===== config.mk =====
export PLATFORM = ihp-sg13g2
export DESIGN_NAME = cdma_lite_slave
export DESIGN_NICKNAME = d
export VERILOG_FILES = /design/src/rtl/cdma_pkg.sv /design/src/rtl/cdma_lite_slave.sv
export SDC_FILE = /design/constraint.sdc
export NUM_CORES = 1
export LEC_CHECK = 0
export BUFFER_PORTS_ARGS = -buffer_cell sg13g2_buf_2
export CORE_ASPECT_RATIO = 0.5
export CORE_MARGIN = 35
export CORE_UTILIZATION = 25
export CTS_BUF_LIST = sg13g2_buf_8
export DETAILED_ROUTE_END_ITERATION = 16
export SETUP_SLACK_MARGIN = 0.3
export SLEW_MARGIN = 20
export SYNTH_ARGS = -nofsm -noshare
export SYNTH_HDL_FRONTEND = slang
export SYNTH_SLANG_ARGS = --single-unit

===== constraint.sdc =====
create_clock -name clk -period 3.2 [get_ports clk]
set_input_delay 0.8 -clock clk [delete_from_list [all_inputs] [get_ports clk]]
set_output_delay 0.8 -clock clk [all_outputs]
set_load 0.02 [all_outputs]

===== src/rtl/cdma_pkg.sv =====
// Shared definitions for the CDMA-lite register responder: register offsets,
// status bit positions, AXI response codes and the write-channel state type.
package cdma_pkg;

  localparam logic [7:0] CDMACR_OFF = 8'h00;
  localparam logic [7:0] CDMASR_OFF = 8'h04;
  localparam logic [7:0] SA_OFF     = 8'h18;
  localparam logic [7:0] DA_OFF     = 8'h20;
  localparam logic [7:0] BTT_OFF    = 8'h28;

  localparam int IDLE_BIT    = 1;
  localparam int IOC_IRQ_BIT = 12;

  localparam logic [1:0] RESP_OKAY   = 2'b00;
  localparam logic [1:0] RESP_SLVERR = 2'b10;

  typedef enum logic [1:0] {
    W_IDLE = 2'd0,
    W_EXEC = 2'd1,
    W_RESP = 2'd2
  } wstate_e;

  function automatic logic [5:0] word_idx(input logic [7:0] off);
    return off[7:2];
  endfunction

endpackage


===== src/rtl/cdma_lite_slave.sv =====
// AXI4-Lite target emulating the CDMA simple-mode register map; a BTT write
// while idle launches one transfer to a local datamover via xfer_start/xfer_done.
module cdma_lite_slave
  import cdma_pkg::*;
#(
  parameter int DATA_WIDTH = 32,
  parameter int ADDR_WIDTH = 32,
  parameter int BTT_WIDTH  = 23
) (
  input  logic                  clk,
  input  logic                  rst_n,
  input  logic [ADDR_WIDTH-1:0] S_AXI_LITE_awaddr,
  input  logic                  S_AXI_LITE_awvalid,
  output logic                  S_AXI_LITE_awready,
  input  logic [DATA_WIDTH-1:0] S_AXI_LITE_wdata,
  input  logic                  S_AXI_LITE_wvalid,
  output logic                  S_AXI_LITE_wready,
  output logic [1:0]            S_AXI_LITE_bresp,
  output logic                  S_AXI_LITE_bvalid,
  input  logic                  S_AXI_LITE_bready,
  input  logic [ADDR_WIDTH-1:0] S_AXI_LITE_araddr,
  input  logic                  S_AXI_LITE_arvalid,
  output logic                  S_AXI_LITE_arready,
  output logic [DATA_WIDTH-1:0] S_AXI_LITE_rdata,
  output logic [1:0]            S_AXI_LITE_rresp,
  output logic                  S_AXI_LITE_rvalid,
  input  logic                  S_AXI_LITE_rready,
  output logic                  xfer_start,
  output logic [ADDR_WIDTH-1:0] xfer_src,
  output logic [ADDR_WIDTH-1:0] xfer_dst,
  output logic [BTT_WIDTH-1:0]  xfer_len,
  input  logic                  xfer_done,
  output logic                  irq
);

  localparam logic [5:0] CR_IDX  = word_idx(CDMACR_OFF);
  localparam logic [5:0] SR_IDX  = word_idx(CDMASR_OFF);
  localparam logic [5:0] SA_IDX  = word_idx(SA_OFF);
  localparam logic [5:0] DA_IDX  = word_idx(DA_OFF);
  localparam logic [5:0] BTT_IDX = word_idx(BTT_OFF);

  wstate_e               wstate_q;
  logic                  awready_q, wready_q, aw_held_q, w_held_q, bvalid_q;
  logic [1:0]            bresp_q;
  logic [5:0]            awidx_q;
  logic [DATA_WIDTH-1:0] wdata_q, cr_q, rdata_q;
  logic [ADDR_WIDTH-1:0] sa_q, da_q, src_q, dst_q;
  logic [BTT_WIDTH-1:0]  btt_q;
  logic                  busy_q, ioc_q, start_q, irq_q, arready_q, rvalid_q;

  logic                  aw_hs_s, w_hs_s, ar_hs_s, aw_held_d, w_held_d;
  logic                  exec_s, btt_wr_s, launch_s, sr_clr_s, done_s, rvalid_d;
  logic [DATA_WIDTH-1:0] rdata_d;
  logic                  unused_s;

  assign unused_s = ^{S_AXI_LITE_awaddr[ADDR_WIDTH-1:8], S_AXI_LITE_awaddr[1:0],
                      S_AXI_LITE_araddr[ADDR_WIDTH-1:8], S_AXI_LITE_araddr[1:0]};

  always_comb begin
    aw_hs_s   = S_AXI_LITE_awvalid & awready_q;
    w_hs_s    = S_AXI_LITE_wvalid & wready_q;
    ar_hs_s   = S_AXI_LITE_arvalid & arready_q;
    aw_held_d = aw_held_q | aw_hs_s;
    w_held_d  = w_held_q | w_hs_s;
    exec_s    = (wstate_q == W_EXEC);
    btt_wr_s  = exec_s & (awidx_q == BTT_IDX);
    // busy is sampled at the start of the execute cycle, so a coincident done still rejects
    launch_s  = btt_wr_s & ~busy_q & (wdata_q[BTT_WIDTH-1:0] != {BTT_WIDTH{1'b0}});
    sr_clr_s  = exec_s & (awidx_q == SR_IDX) & wdata_q[IOC_IRQ_BIT];
    done_s    = xfer_done & busy_q;
    if (rvalid_q) begin
      rvalid_d = ~S_AXI_LITE_rready;
    end else begin
      rvalid_d = ar_hs_s;
    end
    rdata_d = {DATA_WIDTH{1'b0}};
    case (S_AXI_LITE_araddr[7:2])
      CR_IDX: rdata_d = cr_q;
      SR_IDX: begin
        rdata_d[IOC_IRQ_BIT] = ioc_q;
        rdata_d[IDLE_BIT]    = ~busy_q;
      end
      SA_IDX:  rdata_d = DATA_WIDTH'(sa_q);
      DA_IDX:  rdata_d = DATA_WIDTH'(da_q);
      BTT_IDX: rdata_d = DATA_WIDTH'(btt_q);
      default: rdata_d = {DATA_WIDTH{1'b0}};
    endcase
  end

  always_ff @(posedge clk or negedge rst_n) begin
    if (!rst_n) begin
      wstate_q  <= W_IDLE;
      awready_q <= 1'b0;
      wready_q  <= 1'b0;
      aw_held_q <= 1'b0;
      w_held_q  <= 1'b0;
      bvalid_q  <= 1'b0;
      bresp_q   <= RESP_OKAY;
      awidx_q   <= 6'd0;
      wdata_q   <= {DATA_WIDTH{1'b0}};
    end else begin
      case (wstate_q)
        W_IDLE: begin
          if (aw_hs_s) awidx_q <= S_AXI_LITE_awaddr[7:2];
          if (w_hs_s)  wdata_q <= S_AXI_LITE_wdata;
          if (aw_held_d && w_held_d) begin
            wstate_q  <= W_EXEC;
            aw_held_q <= 1'b0;
            w_held_q  <= 1'b0;
            awready_q <= 1'b0;
            wready_q  <= 1'b0;
          end else begin
            aw_held_q <= aw_held_d;
            w_held_q  <= w_held_d;
            awready_q <= ~aw_held_d;
            wready_q  <= ~w_held_d;
          end
        end
        W_EXEC: begin
          wstate_q <= W_RESP;
          bvalid_q <= 1'b1;
          bresp_q  <= (btt_wr_s && busy_q) ? RESP_SLVERR : RESP_OKAY;
        end
        W_RESP: begin
          if (S_AXI_LITE_bready) begin
            wstate_q  <= W_IDLE;
            bvalid_q  <= 1'b0;
            awready_q <= 1'b1;
            wready_q  <= 1'b1;
          end
        end
        default: begin
          wstate_q <= W_IDLE;
          bvalid_q <= 1'b0;
        end
      endcase
    end
  end

  always_ff @(posedge clk or negedge rst_n) begin
    if (!rst_n) begin
      cr_q    <= {DATA_WIDTH{1'b0}};
      sa_q    <= {ADDR_WIDTH{1'b0}};
      da_q    <= {ADDR_WIDTH{1'b0}};
      btt_q   <= {BTT_WIDTH{1'b0}};
      src_q   <= {ADDR_WIDTH{1'b0}};
      dst_q   <= {ADDR_WIDTH{1'b0}};
      busy_q  <= 1'b0;
      ioc_q   <= 1'b0;
      start_q <= 1'b0;
      irq_q   <= 1'b0;
    end else begin
      start_q <= launch_s;
      irq_q   <= ioc_q & cr_q[IOC_IRQ_BIT];
      if (exec_s) begin
        case (awidx_q)
          CR_IDX:  cr_q <= wdata_q;
          SA_IDX:  sa_q <= wdata_q[ADDR_WIDTH-1:0];
          DA_IDX:  da_q <= wdata_q[ADDR_WIDTH-1:0];
          BTT_IDX: if (!busy_q) btt_q <= wdata_q[BTT_WIDTH-1:0];
          default: ;
        endcase
      end
      // outputs to the datamover are snapshots, so later SA/DA writes leave them untouched
      if (launch_s) begin
        busy_q <= 1'b1;
        src_q  <= sa_q;
        dst_q  <= da_q;
      end else if (done_s) begin
        busy_q <= 1'b0;
      end
      if (done_s) begin
        ioc_q <= 1'b1;
      end else if (sr_clr_s) begin
        ioc_q <= 1'b0;
      end
    end
  end

  always_ff @(posedge clk or negedge rst_n) begin
    if (!rst_n) begin
      rvalid_q  <= 1'b0;
      arready_q <= 1'b0;
      rdata_q   <= {DATA_WIDTH{1'b0}};
    end else begin
      rvalid_q  <= rvalid_d;
      arready_q <= ~rvalid_d;
      if (ar_hs_s) rdata_q <= rdata_d;
    end
  end

  assign S_AXI_LITE_awready = awready_q;
  assign S_AXI_LITE_wready  = wready_q;
  assign S_AXI_LITE_bvalid  = bvalid_q;
  assign S_AXI_LITE_bresp   = bresp_q;
  assign S_AXI_LITE_arready = arready_q;
  assign S_AXI_LITE_rvalid  = rvalid_q;
  assign S_AXI_LITE_rdata   = rdata_q;
  assign S_AXI_LITE_rresp   = RESP_OKAY;
  assign xfer_start         = start_q;
  assign xfer_src           = src_q;
  assign xfer_dst           = dst_q;
  assign xfer_len           = btt_q;
  assign irq                = irq_q;

endmodule


==> flow_metrics.tcl, run 1 <==
set metrics [dict create \
    path_max_fanout 8 \
    worst_slack_ps 1180 \
    yosysMostFrequentCell "dfrbpq_1" \
    initial_core_util_pct 25.7 \
    fin_cells 1408 \
    track_usage_pct 4.65 \
    fin_skew_ps 10.6 \
    ys_types 32 \
    antenna_found_initial 0 \
    drv_cap 0 \
    yosysTopAreaCell "dfrbpq_1" \
    tapCellCount 0 \
    setup_viol 0 \
    nets 1506 \
    cp-end-kind "register" \
    cts_buffer_depth 3 \
    placed_cells 1357 \
    p_clk_share_pct 19.9 \
    p_switching_mw 2.32 \
    reg2reg_to "xfer_src[13]" \
    r2r-start "wstate_q[1]" \
    gp_congestion 0.464 \
    rrSetupSlack_ps 1330 \
    reg2reg_depth 7 \
    drv_slew 0 \
    seqPwrFrac_pct 64.1 \
    cts_hold_buf 0 \
    drv_fanout 0 \
    ctsResizeCount 0 \
    netlist_area_sq_mm 0.0228 \
    row_count 55 \
    cts_tree "built" \
    tns_ps 0 \
    path_cells "buf_2, nor3_2, and3_1, buf_1, buf_1, a22oi_1, a22oi_1" \
    slowest_stage "and3_1" \
    peakVddDrop_mv 4.97 \
    cellPowerDensity_mw_per_mm2 403 \
    post_dp_cell_area_sq_mm 0.0240 \
    relSlewSlack_pct 76.9 \
    drc 0 \
    via_per_inst 6.59 \
    diodes 0 \
    min_period_over_period_pct 63.0 \
    hold_slack_ps 284 \
    hp-class "reg -> reg" \
    final_antenna_net_count 0 \
    clk_pin_slew_ps 30 \
    fp.dieArea_sq_mm 0.141 \
    wl_metal3_microns 18200 \
    cts_root_buf "buf_8" \
    crit_required_ps 3340 \
    wl_microns 53000 \
    grt_max_degree 9 \
    tightest_slew_ps 580 \
    pwr-share-comb_pct 16.0 \
    path_class "in -> reg" \
    ys_seq_area_share_pct 57.3 \
    drtIter0Drc 658 \
    ioPinCount 234 \
    htreeDepth 3 \
    ys_ff_latch 267 \
    grt_pass1_wl_microns 76200 \
    wl_per_cell_microns 37.6 \
    globalRouteOverflowTotal 0 \
    area_growth_pct 10.3 \
    period_minus_slack_ps 2020 \
    synth_top_flop_cell "dfrbpq_1" \
    synth.area.top_cells "dfrbpq_1 (57%), mux2_1 (13%), a22oi_1 (5.9%)" \
    p_leak_nw 4110 \
    hold_viol_final 0 \
    drive_above_1_share_pct 17.2 \
    die_y_microns 284 \
    cp-startpoint "S_AXI_LITE_araddr[2]" \
    switching_share_pct 22.9 \
    via_count 9283 \
    pre_cts_ws_ps 917 \
    metal2Wirelength_microns 32600 \
    numCtsBuffers 43 \
    port_buffers 178 \
    yosysWarnings 1 \
    synthCells 1130 \
    clock_sinks 267 \
    startpoint_type "primary input" \
    die_width_microns 497 \
    worstSkewPairLatency_ps 280 \
    postCtsSetupRepairBufs 0 \
    dp_hpwl_microns 42400 \
    syn_avg_cell_area_sq_um 20.2 \
    rsz0062_at_grt "false" \
    grt_pass1_vias 9360 \
    synthTopCellsByCount "dfrbpq_1 (267), mux2_1 (164), a22oi_1 (124)" \
    endpoint "S_AXI_LITE_rdata[22]" \
    finalInstanceArea_sq_mm 0.0252 \
    wl_metal4_microns 2100 \
    dr.pass1.iters 5 \
    core_area_sq_mm 0.0888 \
    max_freq_mhz 496 \
    slowest_delay_ps 280 \
    cp.arrival_ps 2160 \
    synth_top_cell_area_share_pct 57.3 \
    status "completed" \
    p_int_mw 7.81 \
]
## critical path, delay by kind of cell
kind	cells	cell delay [ps]
compound gates	2	260
buf+inv	3	580
simple gates	2	520
## flip-flops by register name, summed over array words and instances (netlist names), 2 cells and up
register / cells
awidx_q: 6
wstate_q: 2
xfer_src: 32
xfer_dst: 32
da_q: 32
xfer_len: 23
wdata_q: 32
S_AXI_LITE_rdata: 32
sa_q: 32
cr_q: 32
## routing by layer
metal	GRT usage [%]	vias up	share of wire, %
Metal4	0.184	12	4.0
Metal5	0	-	0.066
Metal1	-	4711	-
Metal3	5.81	248	34
Metal2	13.4	4312	62
## area by class of cell
cell class / count / area (sq um)
clock inverters: 1 / 7.26
tie cells: 3 / 21.8
repair buffers: 337 / 2770
clock buffers: 50 / 1180
flip-flops and latches: 267 / 13100
inverters: 120 / 653
multi-input cells: 630 / 7450
fillers: 5847 / 63600
## logic make-up (layout without fill, tap and decap cells)
logic type | after synthesis | after routing | share of synthesized area [%]
DFF | 267 | 267 | 57.3
muxes | 164 | 164 | 13.0
other | 1 | 3 | 0.0318
buffers and inverters | 232 | 508 | 9.98
AOI/OAI and AO/OA | 252 | 252 | 11.0
and+or+nand+nor | 214 | 214 | 8.57
## power groups by stage
stage | Sequential (mW) | Clock [mW] | Combinational (mW)
6_report | 6.50 | 2.01 | 1.63
5_1_grt | 6.60 | 2.14 | 1.78
3_5_place_dp | 6.55 | 0 | 1.65
4_1_cts | 6.51 | 2.02 | 1.66
2_1_floorplan | 6.42 | 0 | 1.03
3_3_place_gp | 6.54 | 0 | 1.62
## placed cells by master, fill, tap and decap left out, types with 12 or more instances in the layout
cell type and n:
dfrbpq_1 267, buf_2 180, mux2_1 164, buf_1 157, a22oi_1 124, inv_1 120
o21ai_1 94, nand2_1 69, nor3_1 67, buf_8 50, a21oi_1 31, nand3_1 22
nor2_1 12
## how the worst min path moves through the flow
stage	startpoint	to	slack, ps	cells past startpoint
after floorplan	cr_q[12]	irq	260	1
after global placement	S_AXI_LITE_bresp[1]	S_AXI_LITE_bresp[1]	270	2
after detailed placement	S_AXI_LITE_bresp[1]	S_AXI_LITE_bresp[1]	280	2
after CTS	S_AXI_LITE_bresp[1]	S_AXI_LITE_bresp[1]	290	2
after global routing	S_AXI_LITE_bresp[1]	S_AXI_LITE_bresp[1]	310	2
final	S_AXI_LITE_bresp[1]	S_AXI_LITE_bresp[1]	280	2
## metrics by stage
| step | power (mW) | util, % |
|---|---|---|
| floorplan | 7.45 | - |
| global placement | 8.16 | 27.0 |
| detailed placement | 8.20 | 27.0 |
| CTS | 10.2 | 28.3 |
| global route | 10.5 | 28.3 |
| finish | 10.1 | 28.3 |
(Power assumes the default switching activity.)
==> run 2, diff against run 1 <==
==> constraint.sdc (replaced) <==
create_clock -name clk -period 1.7 [get_ports clk]
set_input_delay 0.425 -clock clk [delete_from_list [all_inputs] [get_ports clk]]
set_output_delay 0.425 -clock clk [all_outputs]
set_load 0.02 [all_outputs]
==> run 2 against run 1 <==
Net effect: total power is 90% higher; die area stayed put; final cell count is 3.8% higher; clock skew hardly changed; global-route usage is 0.20 points higher; count of clock-buffer cells in the layout is 1 lower; register-to-register slack worse by 960 ps; sequential power is 85% higher; largest cell class unchanged.
==> flow_metrics.tcl, run 2 (same netlist as run 1, synthesis figures left out) <==
set metrics [dict create \
    tapCellCount 0 \
    die_y_microns 284 \
    worstSkewPairLatency_ps 280 \
    clock_sinks 267 \
    drv_slew 0 \
    dr.pass1.iters 4 \
    tns_ps 0 \
    final_antenna_net_count 0 \
    htreeDepth 3 \
    hold_path_end "S_AXI_LITE_bresp[1]" \
    wl_microns 55100 \
    initial_core_util_pct 25.7 \
    rrSetupSlack_ps 370 \
    period_minus_slack_ps 1330 \
    layout_common_cells "dfrbpq_1 (264), buf_2 (228), mux2_1 (164)" \
    peakVddDrop_mv 11.8 \
    hp-class "reg -> reg" \
    cts_hold_buf 0 \
    area_growth_pct 13.6 \
    antenna_found_initial 0 \
    fin_skew_ps 10.2 \
    track_usage_pct 4.85 \
    numCtsBuffers 43 \
    hold_viol_final 0 \
    p_leak_nw 4080 \
    diodes 0 \
    gp_congestion 0.477 \
    die_width_microns 497 \
    setup_viol 0 \
    grt_pass1_vias 9570 \
    cp.arrival_ps 1490 \
    min_period_over_period_pct 78.5 \
    clk_pin_slew_ps 30 \
    relSlewSlack_pct 82.6 \
    reg2reg_to "xfer_dst[2]" \
    dp_hpwl_microns 44300 \
    drive_above_1_share_pct 21.8 \
    max_freq_mhz 749 \
    status "completed" \
    drv_fanout 0 \
    core_area_sq_mm 0.0888 \
    fp.dieArea_sq_mm 0.141 \
    grt_pass1_wl_microns 79200 \
    cts_buffer_depth 3 \
    ioPinCount 234 \
    hold_slack_ps 291 \
    final_common_cell "dfrbpq_1" \
    cts_root_buf "buf_8" \
    hold_start "S_AXI_LITE_bresp[1]" \
    rsz0062_at_grt "true" \
    path_max_fanout 8 \
    fin_cells 1461 \
    tightest_slew_ps 437 \
    crit_required_ps 1850 \
    startpoint_type "register" \
    cellPowerDensity_mw_per_mm2 744 \
    cts_tree "built" \
    grt_max_degree 9 \
    drc 0 \
    cp-end-kind "register" \
    globalRouteOverflowTotal 0 \
    drv_cap 0 \
    path_class "reg -> reg" \
    port_buffers 178 \
    nets 1559 \
    holdPathStages 2 \
    reg2reg_depth 7 \
    row_count 55 \
    via_per_inst 6.58 \
    drtIter0Drc 569 \
    r2r-start "wdata_q[1]" \
    placed_cells 1400 \
    wl_per_cell_microns 37.7 \
    via_count 9618 \
]
[run 2: changes by cell type in the layout (fill, tap and decap cells not counted), sizes merged]
cell,change
inv,+1
buf,+52
[run 2: worst max path at each step]
stage                              start              endpoint  cells after the start
finish                        wdata_q[1]           xfer_dst[2]                      7
detailed placement  S_AXI_LITE_araddr[5]   S_AXI_LITE_rdata[6]                      5
global route                 wstate_q[1]              sa_q[20]                      6
floorplan           S_AXI_LITE_araddr[2]  S_AXI_LITE_rdata[11]                      7
CTS                           wdata_q[1]          xfer_dst[16]                      7
global placement    S_AXI_LITE_araddr[5]  S_AXI_LITE_rdata[14]                      5
[run 2: where the power goes]
| part | internal [mW] | total (mW) | switching, mW |
|---|---|---|---|
| logic | 1.64 | 3.53 | 1.89 |
| clock network | 2.13 | 3.73 | 1.59 |
| registers | 11.1 | 12.0 | 0.955 |
[run 2: cell type report]
class / instances / area [sq um]
Clock buffer: 49 / 1160
Fill cell: 5830 / 62900
Tie cell: 3 / 21.8
Inverter: 120 / 653
Timing Repair Buffer: 390 / 3530
Sequential cell: 267 / 13100
Multi-Input combinational cell: 630 / 7460
Clock inverter: 2 / 16.3
[run 2: worst max-delay path, cell delays in order, from the launching register on]
cell      delay [ps]
dfrbpq_2         220
nor4_2           200
and4_1           230
buf_2            130
buf_4            150
buf_2            130
a22oi_1           90
o21ai_1           50
[run 2: layer usage]
layer | GRT usage, % | part of all wire [%] | vias to the layer above | wire length (microns)
Metal5 | 0 | 0.0036 | - | 2
Metal4 | 0.128 | 4.3 | 2 | 2380
Metal3 | 6.01 | 34 | 319 | 18700
Metal2 | 14.1 | 62 | 4486 | 34000
Metal1 | - | - | 4811 | -
[run 2: timing repair]
| action | in CTS | in global routing |
|---|---|---|
| setup endpoints to repair | 69 | 127 |
| resized for setup | 6 | 34 |
| pin swaps | 1 | 6 |
| setup buffers | 5 | 5 |
[run 2: through the flow]
stage	utilization (%)	cell area (sq um)	worst slack (ps)	power, mW
CTS	29.0	25800	289	19.3
floorplan	-	22800	431	14.0
detailed placement	27.6	24600	71.2	15.6
global route	29.2	25900	285	20.0
global placement	27.6	24600	118	15.5
finish	29.2	25900	366	19.3
==> run 3, diff against run 2 <==
==> constraint.sdc (replaced) <==
create_clock -name clk -period 1.1 [get_ports clk]
set_input_delay 0.275 -clock clk [delete_from_list [all_inputs] [get_ports clk]]
set_output_delay 0.275 -clock clk [all_outputs]
set_load 0.02 [all_outputs]
==> run 3 against run 2 <==
Net effect: combinational power rose by 140%; die area unchanged; register-to-register slack got worse by 520 ps; clock skew is 1.3 ps lower; highest routed layer unchanged; first-iteration DRC count up 22%; critical path depth increased by 1; clock power rose by 55%; global-route usage is 0.35 points higher; the run now ends with setup timing unresolved; maximum frequency up 6.7%; design area rose by 26%; setup slack worse by 520 ps; count of clock-buffer cells in the layout unchanged.
==> flow_metrics.tcl, run 3 (same netlist as run 1, synthesis figures left out) <==
set metrics [dict create \
    fin_cells 1680 \
    p_int_mw 25.4 \
    r2r-start "busy_q" \
    pre_cts_ws_ps -158 \
    cts_hold_buf 0 \
    relSlewSlack_pct 90.2 \
    period_minus_slack_ps 1250 \
    rrSetupSlack_ps -150 \
    p_switching_mw 7.63 \
    initial_core_util_pct 25.7 \
    row_count 55 \
    cp_common_cell "buf_1" \
    numCtsBuffers 43 \
    multi_input_area_sq_mm 0.00772 \
    cts_root_buf "buf_8" \
    ioPinCount 234 \
    slowest_stage "or4_1" \
    via_per_inst 6.42 \
    cp-end-kind "register" \
    crit_required_ps 1260 \
    die_width_microns 497 \
    hold_slack_ps 151 \
    hold_viol_final 0 \
    tapCellCount 0 \
    reg2reg_depth 8 \
    finalInstanceArea_sq_mm 0.0327 \
    switching_share_pct 23.1 \
    rsz0062_at_grt "true" \
    dr.pass1.iters 5 \
    clk_pin_slew_ps 30 \
    grt_pass1_vias 10500 \
    path_cells "nand3b_1, buf_1, or4_1, buf_8, buf_16, buf_1, a22oi_1, o21ai_1" \
    drtIter0Drc 693 \
    nets 1779 \
    cts_tree "built" \
    cts_buffer_depth 3 \
    worst_slack_ps -151 \
    seqPwrFrac_pct 56.9 \
    gp_congestion 0.459 \
    grt_pass1_wl_microns 85200 \
    fin_skew_ps 8.89 \
    p_clk_share_pct 17.5 \
    fin_total_pwr_mw 33.1 \
    globalRouteOverflowTotal 0 \
    path_class "reg -> reg" \
    drv_fanout 0 \
    track_usage_pct 5.20 \
    hold_path_end "awidx_q[3]" \
    area_growth_pct 43.3 \
    fp.dieArea_sq_mm 0.141 \
    htreeDepth 3 \
    fill_cells 5254 \
    holdPathStages 3 \
    core_area_sq_mm 0.0888 \
    min_period_over_period_pct 114 \
    hp-class "in -> reg" \
    dp_hpwl_microns 45200 \
    final_antenna_net_count 0 \
    port_buffers 178 \
    antenna_found_initial 0 \
    drv_cap 0 \
    startpoint_type "register" \
    diodes 0 \
    tightest_slew_ps 247 \
    setup_viol 178 \
    die_y_microns 284 \
    grt_max_degree 9 \
    max_freq_mhz 799 \
    post_dp_cell_area_sq_mm 0.0262 \
    via_count 10800 \
    p_leak_nw 3870 \
    cp.arrival_ps 1420 \
    placed_cells 1455 \
    drv_slew 0 \
    wl_per_cell_microns 36.0 \
    drc 0 \
    wl_microns 60500 \
    peakVddDrop_mv 13.6 \
    status "finished with violations" \
    cellPowerDensity_mw_per_mm2 1010 \
    pwr-share-comb_pct 25.6 \
    violations "setup timing" \
    layout_common_cells "buf_8 (249), buf_1 (249), mux2_1 (164)" \
    clock_sinks 267 \
    reg2reg_to "xfer_src[14]" \
    path_max_fanout 7 \
    drive_above_1_share_pct 37.0 \
    worstSkewPairLatency_ps 290 \
    slowest_delay_ps 270 \
    register_area_sq_mm 0.0133 \
    hold_start "S_AXI_LITE_awaddr[5]" \
]
## run 3: changes by cell type in the layout (fill, tap and decap cells not counted), sizes merged
cell,previous run,this run
buf,439,659
inv,122,121
## run 3: worst max path at each step
stage / from / endpoint / cells past startpoint
finish: busy_q / xfer_src[14] / 8
global route: busy_q / xfer_src[14] / 8
CTS: wdata_q[0] / xfer_dst[26] / 6
global placement: wdata_q[10] / xfer_src[21] / 6
detailed placement: wdata_q[10] / xfer_src[12] / 6
floorplan: wstate_q[0] / da_q[2] / 8
## run 3: per-stage QoR
stage | setup TNS [ps] | util [%]
finish | -14530 | 36.8
global route | -28660 | 36.8
CTS | -10300 | 35.6
detailed placement | -16410 | 29.5
global placement | -13320 | 29.5
floorplan | -566 | -
## run 3: critical path: cells and delay by family, from the launching register on
| kind | cells | cell delay [ps] |
|---|---|---|
| and+or+nand+nor | 2 | 400 |
| buffers and inverters | 4 | 390 |
| AOI/OAI and AO/OA | 2 | 160 |
| DFF | 1 | 190 |
## run 3: layer usage
metal	up-vias	track usage (%)	wire, microns
Metal2	5085	15.2	37200
Metal3	433	6.28	20200
Metal1	5266	-	-
Metal4	5	0.260	3120
Metal5	-	0	16
## run 3: power by group through the flow
stage / Combinational [mW] / Clock (mW) / Sequential, mW
5_1_grt: 9.04 / 6.15 / 19.0
3_3_place_gp: 6.02 / 0 / 18.6
3_5_place_dp: 6.09 / 0 / 18.6
2_1_floorplan: 3.14 / 0 / 18.7
4_1_cts: 8.05 / 5.79 / 18.7
6_report: 8.46 / 5.79 / 18.8
## run 3: final cells by class
class	count	area share (%)
repair buffers	610	30.0
clock buffers	49	3.53
inverters	120	2.00
multi-input cells	630	23.6
clock inverters	1	0.0333
tie cells	3	0.0666
flip-flops and latches	267	40.7
## run 3: timing repair
action,CTS,global route
cloned,0,0
resized for setup,383,121
setup endpoints to repair,395,408
setup buffers,134,41
pin swaps,85,92
